==> config.mk <==
export PLATFORM = asap7
export DESIGN_NAME = divider_seq_ctrl
export DESIGN_NICKNAME = d
export VERILOG_FILES = /design/src/rtl/divider_seq_ctrl.sv
export SDC_FILE = /design/constraint.sdc
export NUM_CORES = 2
export LEC_CHECK = 0
export BUFFER_PORTS_ARGS = -buffer_cell BUFx3_ASAP7_75t_R
export CAP_MARGIN = 20
export CORE_ASPECT_RATIO = 0.6
export CORE_MARGIN = 0.75
export CORE_UTILIZATION = 40
export CORNER = TC
export CTS_BUF_LIST = BUFx4_ASAP7_75t_R BUFx8_ASAP7_75t_R
export DETAILED_ROUTE_END_ITERATION = 10
export SLEW_MARGIN = 30
export SYNTH_ARGS = -nofsm -noshare
export SYNTH_HDL_FRONTEND = slang
export SYNTH_SLANG_ARGS = --single-unit
==> constraint.sdc <==
# times in ps, capacitances in fF
create_clock -name clk -period 12070 [get_ports clk]
set_input_delay 1207 -clock clk [delete_from_list [all_inputs] [get_ports clk]]
set_output_delay 1207 -clock clk [all_outputs]
set_load 3 [all_outputs]
==> src/rtl/divider_seq_ctrl.sv <==
// -----------------------------------------------------------------------------
// divider_seq_ctrl
//
// Purpose:
//   Sequential wrapper around a combinational unsigned 32-bit array divider.
//   - Accepts signed or unsigned operands over a valid/ready handshake.
//   - Converts signed operands to magnitudes and registers them as the array
//     inputs.
//   - Waits CALC_CYCLES edges for the array's multicycle path to settle.
//   - Restores the result signs and holds the result until downstream
//     accepts it.
//   - Divide-by-zero is answered directly, without using the array.
//
// Parameters:
//   CALC_CYCLES  settle cycles allowed for the array after its inputs are
//                registered (1..15)
//
// Ports:
//   clk          clock, all state updates on the rising edge
//   reset        synchronous active-high reset
//   in_valid     operand request valid
//   in_ready     block can accept a request (high only in IDLE)
//   a, b         dividend, divisor
//   is_signed    1 = two's-complement division, 0 = unsigned
//   out_valid    result valid (high only in DONE)
//   out_ready    downstream accepts result
//   q, rem       quotient, remainder
//   div_by_zero  result came from a zero divisor; qualified by out_valid
// -----------------------------------------------------------------------------
module divider_seq_ctrl #(
    parameter int CALC_CYCLES = 2
) (
    input  logic        clk,
    input  logic        reset,
    input  logic        in_valid,
    output logic        in_ready,
    input  logic [31:0] a,
    input  logic [31:0] b,
    input  logic        is_signed,
    output logic        out_valid,
    input  logic        out_ready,
    output logic [31:0] q,
    output logic [31:0] rem,
    output logic        div_by_zero
);

    typedef enum logic [1:0] {
        IDLE = 2'd0,
        CALC = 2'd1,
        DONE = 2'd2
    } state_t;

    localparam logic [3:0] COUNT_LOAD = 4'(CALC_CYCLES - 1);

    state_t      r_state;
    state_t      w_state_next;
    logic [3:0]  r_count;
    logic        r_sign_a;
    logic        r_sign_b;
    logic [31:0] r_mag_a;
    logic [31:0] r_mag_b;
    logic [31:0] r_q;
    logic [31:0] r_rem;
    logic        r_dbz;

    logic        w_accept;
    logic        w_sign_a;
    logic        w_sign_b;
    logic [31:0] w_q_arr;
    logic [31:0] w_rem_arr;

    // -------------------------------------------------------------------------
    // Combinational restoring array divider.
    // It is driven only from r_mag_a / r_mag_b, so its multicycle path starts
    // at registers. Each stage shifts in one dividend bit (MSB first) and
    // subtracts the divisor when that does not borrow.
    // -------------------------------------------------------------------------
    logic [31:0] w_part_rem [0:32];

    assign w_part_rem[0] = 32'd0;

    generate
        for (genvar gi = 0; gi < 32; gi++) begin : g_div_stage
            logic [32:0] w_partial;
            logic [32:0] w_diff;

            assign w_partial = {w_part_rem[gi], r_mag_a[31-gi]};
            assign w_diff    = w_partial - {1'b0, r_mag_b};

            // The partial remainder is always below twice the divisor, so
            // bit 32 of the difference is set exactly when the subtraction
            // borrows.
            assign w_q_arr[31-gi]    = ~w_diff[32];
            assign w_part_rem[gi+1]  = w_diff[32] ? w_partial[31:0] : w_diff[31:0];
        end
    endgenerate

    assign w_rem_arr = w_part_rem[32];

    // -------------------------------------------------------------------------
    // Handshake and FSM
    // -------------------------------------------------------------------------
    assign in_ready  = (r_state == IDLE);
    assign out_valid = (r_state == DONE);
    assign w_accept  = in_valid && (r_state == IDLE);
    assign w_sign_a  = a[31] & is_signed;
    assign w_sign_b  = b[31] & is_signed;

    always_ff @(posedge clk) begin
        if (reset) begin
            r_state <= IDLE;
        end else begin
            r_state <= w_state_next;
        end
    end

    always_comb begin
        w_state_next = r_state;
        case (r_state)
            IDLE: begin
                if (in_valid) begin
                    w_state_next = (b == 32'd0) ? DONE : CALC;
                end
            end
            CALC: begin
                if (r_count == 4'd0) begin
                    w_state_next = DONE;
                end
            end
            DONE: begin
                if (out_ready) begin
                    w_state_next = IDLE;
                end
            end
            default: w_state_next = IDLE;
        endcase
    end

    // -------------------------------------------------------------------------
    // Datapath registers
    // -------------------------------------------------------------------------
    always_ff @(posedge clk) begin
        if (reset) begin
            r_count  <= 4'd0;
            r_sign_a <= 1'b0;
            r_sign_b <= 1'b0;
            r_mag_a  <= 32'd0;
            r_mag_b  <= 32'd0;
            r_q      <= 32'd0;
            r_rem    <= 32'd0;
            r_dbz    <= 1'b0;
        end else begin
            if (w_accept) begin
                r_sign_a <= w_sign_a;
                r_sign_b <= w_sign_b;
                if (b == 32'd0) begin
                    // The dividend is returned raw, even in signed mode.
                    r_q   <= 32'hFFFF_FFFF;
                    r_rem <= a;
                    r_dbz <= 1'b1;
                end else begin
                    r_mag_a <= w_sign_a ? (~a + 32'd1) : a;
                    r_mag_b <= w_sign_b ? (~b + 32'd1) : b;
                    r_count <= COUNT_LOAD;
                end
            end

            if (r_state == CALC) begin
                if (r_count == 4'd0) begin
                    // The quotient sign is the XOR of the operand signs.
                    // The remainder follows the dividend's sign.
                    r_q   <= (r_sign_a ^ r_sign_b) ? (~w_q_arr + 32'd1) : w_q_arr;
                    r_rem <= r_sign_a ? (~w_rem_arr + 32'd1) : w_rem_arr;
                    r_dbz <= 1'b0;
                end else begin
                    r_count <= r_count - 4'd1;
                end
            end
        end
    end

    assign q           = r_q;
    assign rem         = r_rem;
    assign div_by_zero = r_dbz;

endmodule

**Word-level counts from Yosys, hierarchy flattened**

Index checks and enable logic that the tools add are counted.

- Muxes and demuxes: 57
- Bitwise gates (word level): 40
- $add $sub $neg: 37
- Reductions and logical operators: 6
- Equal/unequal tests: 5

Operator list:

| operator | number |
|---|---|
| 2-to-1 mux 32 bit | 44 |
| subtractor 33 x 32 -> 33 bit | 31 |
| adder 32 x 1 -> 32 bit, second input constant | 4 |
| inverter 32 bit | 4 |
| inverter 1 bit | 33 |
| subtractor 1 x 32 -> 33 bit | 1 |
| zero test 32 bit | 1 |
| 2-to-1 mux 4 bit | 4 |
| 2-to-1 mux 2 bit | 4 |
| one-hot mux 2 bit (3 select lines) | 1 |
| zero test 4 bit | 1 |
| 2-to-1 mux 1 bit | 4 |
| inequality test 2 bit, second input constant | 2 |
| subtractor 4 x 1 -> 4 bit, second input constant | 1 |
| AND reduction 3 bit | 1 |
| bitwise AND 1 bit | 2 |
| equality test 2 x 1 -> 1 bit, second input constant | 1 |
| equality test 2 bit, second input constant | 1 |
| zero test 2 bit | 1 |
| inequality test 2 x 1 -> 1 bit, second input constant | 1 |
| AND reduction 2 bit | 1 |
| logical AND 1 bit | 1 |
| XOR 1 bit | 1 |

- Input port bits: 69
- Output and inout port bits: 67
- Logic and storage cells: 154
- Flip-flop bits (word level): 137

**Depth between registers and ports, before layout**

- Word-level depth: 69
- Mapped depth: 335
- Depth with buffers taken out: 297

**Worst setup path before layout**

Ideal clock, no wire load.

- Kind: reg2reg
- From: register r_mag_b[0]
- To: register r_q[27], in the netlist q[27]
- Data required time: 12051.9 ps
- Clock period less this slack: 9548.7 ps
- Library setup time: 18.1 ps
- Path slack: 2521.3 ps
- Data arrival time: 9530.6 ps
- Buffers on the path: 37
- Stages on the path, launching flop included: 330
- Cell sequence: DFFHQNx1 BUFx6f INVx5 BUFx5 BUFx8 BUFx4f BUFx2 BUFx2 BUFx2 BUFx2 NAND2x1 FAx1 INVx1 AND4x1 NAND3x1 XNOR2x2 OA211x2 OR4x1 [294 not listed] AOI22x1 OA31x2 OA21x2 OAI21x1 AO32x1 AOI221x1 OA31x2 AND3x2 AND4x2 AND3x2 AND5x1 AND4x2 AND3x2 AND4x2 OR2x2 XNOR2x2 AO221x1 INVx1

- Longest elaborated chain between the ends: 69
- Elaborated cells between the ends (all ways): 96
- Those cells by class: add/sub: 33; mux: 34; bitwise: 29

Ends and longest elaborated chain:

| item | RTL line | RTL |
|---|---|---|
| from (decl) | 61 | `logic [31:0] r_mag_b;` |
| from (signal assigned) | 163 | `r_mag_b <= w_sign_b ? (~b + 32'd1) : b;` |
| subtractor 1 x 32 -> 33 bit | 88 | `assign w_diff = w_partial - {1'b0, r_mag_b};` |
| 2-to-1 mux 32 bit | 94 | `assign w_part_rem[gi+1] = w_diff[32] ? w_partial[31:0] : w_diff[31:0];` |
| subtractor 33 x 32 -> 33 bit | 88 |  |
| 2-to-1 mux 32 bit | 94 |  |
| subtractor 33 x 32 -> 33 bit | 88 |  |
| 2-to-1 mux 32 bit | 94 |  |
| subtractor 33 x 32 -> 33 bit | 88 |  |
| 2-to-1 mux 32 bit | 94 |  |
| [53 not listed] | n/a |  |
| 2-to-1 mux 32 bit | 94 |  |
| subtractor 33 x 32 -> 33 bit | 88 |  |
| inverter 1 bit | 93 | `assign w_q_arr[31-gi] = ~w_diff[32];` |
| inverter 32 bit | 172 | `r_q <= (r_sign_a ^ r_sign_b) ? (~w_q_arr + 32'd1) : w_q_arr;` |
| adder 32 x 1 -> 32 bit | 172 |  |
| 2-to-1 mux 32 bit (*) | 172 |  |
| 2-to-1 mux 32 bit (*) | 169 | `if (r_count == 4'd0) begin` |
| 2-to-1 mux 32 bit (*) | 168 | `if (r_state == CALC) begin` |
| to (signal assigned) | 172 |  |
| to (decl) | 62 | `logic [31:0] r_q;` |

Mark *: on every way between the ends. The rest lies on a longest branch, timed or not.
A chain may end at the register's enable or synchronous reset.

**Final worst setup path**

- From: register r_mag_b[4]
- To: register r_q[27], in the netlist q[27]

Same word-level chain as after synthesis.

==> metrics.md <==
| Metric | Value |
|---|---|
| Status | `complete, no violations` |
| Most frequent cell after synthesis | `XNOR2x2` |
| Final slew viol count | `0` |
| Family with the most delay on the worst path | `compound AO/OA/AOI/OAI gates` |
| WL M4 | `around 5 mm` |
| Max Clock Freq | `between 0.09 and 0.1 GHz` |
| CP max FO | `between 50 and 60` |
| FF+latch area | `40.3 sq um` |
| Count of unique library cells instantiated by Yosys | `between 70 and 80` |
| DR top layer | `M6` |
| Fin crit share | `0.888` |
| M2 WL | `roughly 12 mm` |
| Routed vias/inst | `9.57` |
| Slew of the pin with the lowest slew margin | `226 ps` |
| Placeable Area | `0.00213 sq mm` |
| RSZ-0062 raised after global routing | `false` |
| M3 Wirelength | `between 10 and 15 mm` |
| Post-route cell area | `~850 sq um` |
| Drt pass-1 iters | `6` |
| Worst EP arrival | `10775 ps` |
| Slew headroom | `0.292` |
| Worst Setup Start Kind | `register` |
| Cell count along the critical path | `between 200 and 300` |
| Number of fill cells in the layout | `about 10000` |
| CP required | `about 12000 ps` |
| Setup_tns | `0 ps` |
| First-pass GRT wire length | `around 39 mm` |
| Final ANT Viol Nets | `0` |
| Clk Latency, worst-skew pair | `78 ps` |
| N_diodes | `0` |
| Biggest cell delay along the critical path | `about 140 ps` |
| Synthesis-to-layout area growth | `-1.80%` |
| Setup bufs post-CTS | `0` |
| Die area | `0.00230 sq mm` |
| Initial Util | `0.404` |
| Register area share after synthesis | `0.0464` |
| Share of layout cells above drive strength 1 | `0.541` |
| CTS Buf Count | `17` |
| Final non-filler cell total | `7521` |
| Multi-input logic area | `around 750 sq um` |
| Placed cell count | `around 7500` |
| Yosys Warn Count | `1` |
| Grt total ovfl | `0` |
| Final Hold Fails | `0` |
| Worst-path clk slew | `between 20 and 25 ps` |
| Cell Rows | `~130` |
| Largest net degree at the start of global routing | `just under 100` |
| Critical path class | `reg -> reg` |
| Initial drt markers | `around 1400` |
| Crit path time final | `10712 ps` |
| Hold buffers post-CTS | `0` |
| Die Wd | `about 61 um` |
| Total Nets Final | `approximately 7200` |
| Share of the synthesized area in the top cell type | `0.181` |
| Nature of the critical path endpoint | `register` |
| Asr flop ratio synth | `0` |
| Clk root buf | `BUFx8` |
| Vias in the first global route | `between 50000 and 60000` |
| H-tree levels | `4` |
| Num Clock Sinks | `137` |
| Prevailing post-synth register cell | `DFFHQNx1` |
| Max-cap violations | `0` |
| Via Count | `approximately 70000` |
| Port-buffer cells | `between 100 and 150` |
| Most instantiated cells after synthesis | `972 x XNOR2x2, 630 x AND2x2, 561 x AO21x1, 526 x NAND2x1, 474 x OA21x2` |
| CTS tree | `done` |
| Io pins | `approximately 140` |
| # setup viols final | `0` |
| WL per Instance | `roughly 3.8 um` |
| Hold path cells | `2` |
| Reg2Reg Depth | `roughly 280` |
| Syn Nets | `about 7400` |
| Buf/Inv on CP | `23` |
| Detailed Route WL | `28.2 mm` |
| Gr usage total | `0.141` |
| CP max stage cell | `DFFHQNx3` |
| Post-cts repair resize count | `0` |
| Cell area after synthesis | `~860 sq um` |
| Residual DRC count | `0` |
| Post-DP Area | `838 sq um` |
| Syn Area/Cell | `about 0.12 sq um` |
| Ranking of synthesized cells by area | `XNOR2x2 18%, AND2x2 6.4%, AO21x1 5.7%` |
| Clock Skew | `between 6 and 7 ps` |
| Clock Tree Buf Depth | `2` |
| Die height | `37.4 um` |
| Synth area leader | `XNOR2x2` |
| Detailed Place HPWL | `roughly 22 mm` |
| Min-delay worst type | `reg -> reg` |
| Post-Syn Instances | `around 7300` |
| Cell mode on critical path | `XNOR2x2` |
| Synthesis-stage register bit count | `137` |
| RePlAce Congestion | `roughly 0.64` |
[final timing paths]
| path | endpoint | startpoint | slack (ps) |
|---|---|---|---|
| min | q[13] | q[13] | 73 |
| min reg2reg | q[13] | q[13] | 73 |
| max | q[27] | r_mag_b[4] | 1358 |
| max reg2reg | q[27] | r_mag_b[4] | 1358 |
[routing by layer]
layer	GRT usage	vias to the layer above
M7	0	-
M6	0.000295	0
M5	0.0134	36
M4	0.0726	426
M3	0.229	6555
M2	0.379	40100
M1	-	24800
[cells in the final DEF (no fill, tap or decap), drive strengths merged, types with 40 or more instances in the layout]
master  netlist  routed
XNOR2      1043    1043
AND2        684     684
AO21        672     672
NAND2       557     557
OA21        474     474
INV         437     444
MAJ         363     363
AND3        328     328
OR3         248     248
BUF         428     234
NOR2        227     227
OR2         226     226
AOI21       208     208
OAI21       189     189
XOR2        164     164
OA211       149     149
DFFHQN      137     137
AND4         98      98
NAND3        81      81
AO221        76      76
OA31         58      58
NOR3         47      47
OR4          44      44
AO32         41      41
AO211        40      40
[layout make-up]
type,count,area share
Clock buffer,17,0.00352
Clock inverter,15,0.00414
Inverter,437,0.0233
Multi-Input combinational cell,6300,0.883
Sequential cell,137,0.0476
Tap cell,398,0.0137
Timing Repair Buffer,217,0.0245
[worst min-delay path: stages, from the launching register on]
cell      delay [ps]
DFFHQNx1          53
AO221x1           29
INVx1              7
[logic make-up after synthesis]
logic type / share of synthesized area
xor+xnor: 0.226
buf+inv: 0.0864
simple gates: 0.289
compound gates: 0.288
fa+ha+maj: 0.0636
flops: 0.0464
[state kept, by name, indices dropped and copies added, names as in the netlist]
register,flops
q,32
r_sign_b,1
rem,32
r_count,4
r_state,2
r_mag_b,32
r_sign_a,1
div_by_zero,1
r_mag_a,32
[per-stage QoR]
step	util	setup WS, ps	hold WS [ps]
2_1_floorplan	-	2521	70.4
3_3_place_gp	0.393	1719	72.8
3_5_place_dp	0.393	1581	73.0
4_1_cts	0.396	1548	73.8
5_1_grt	0.396	1097	76.0
6_report	0.396	1358	73.3
Power is not shown: default switching activity piles up to over one toggle a cycle in this logic, so the estimate is an artifact.
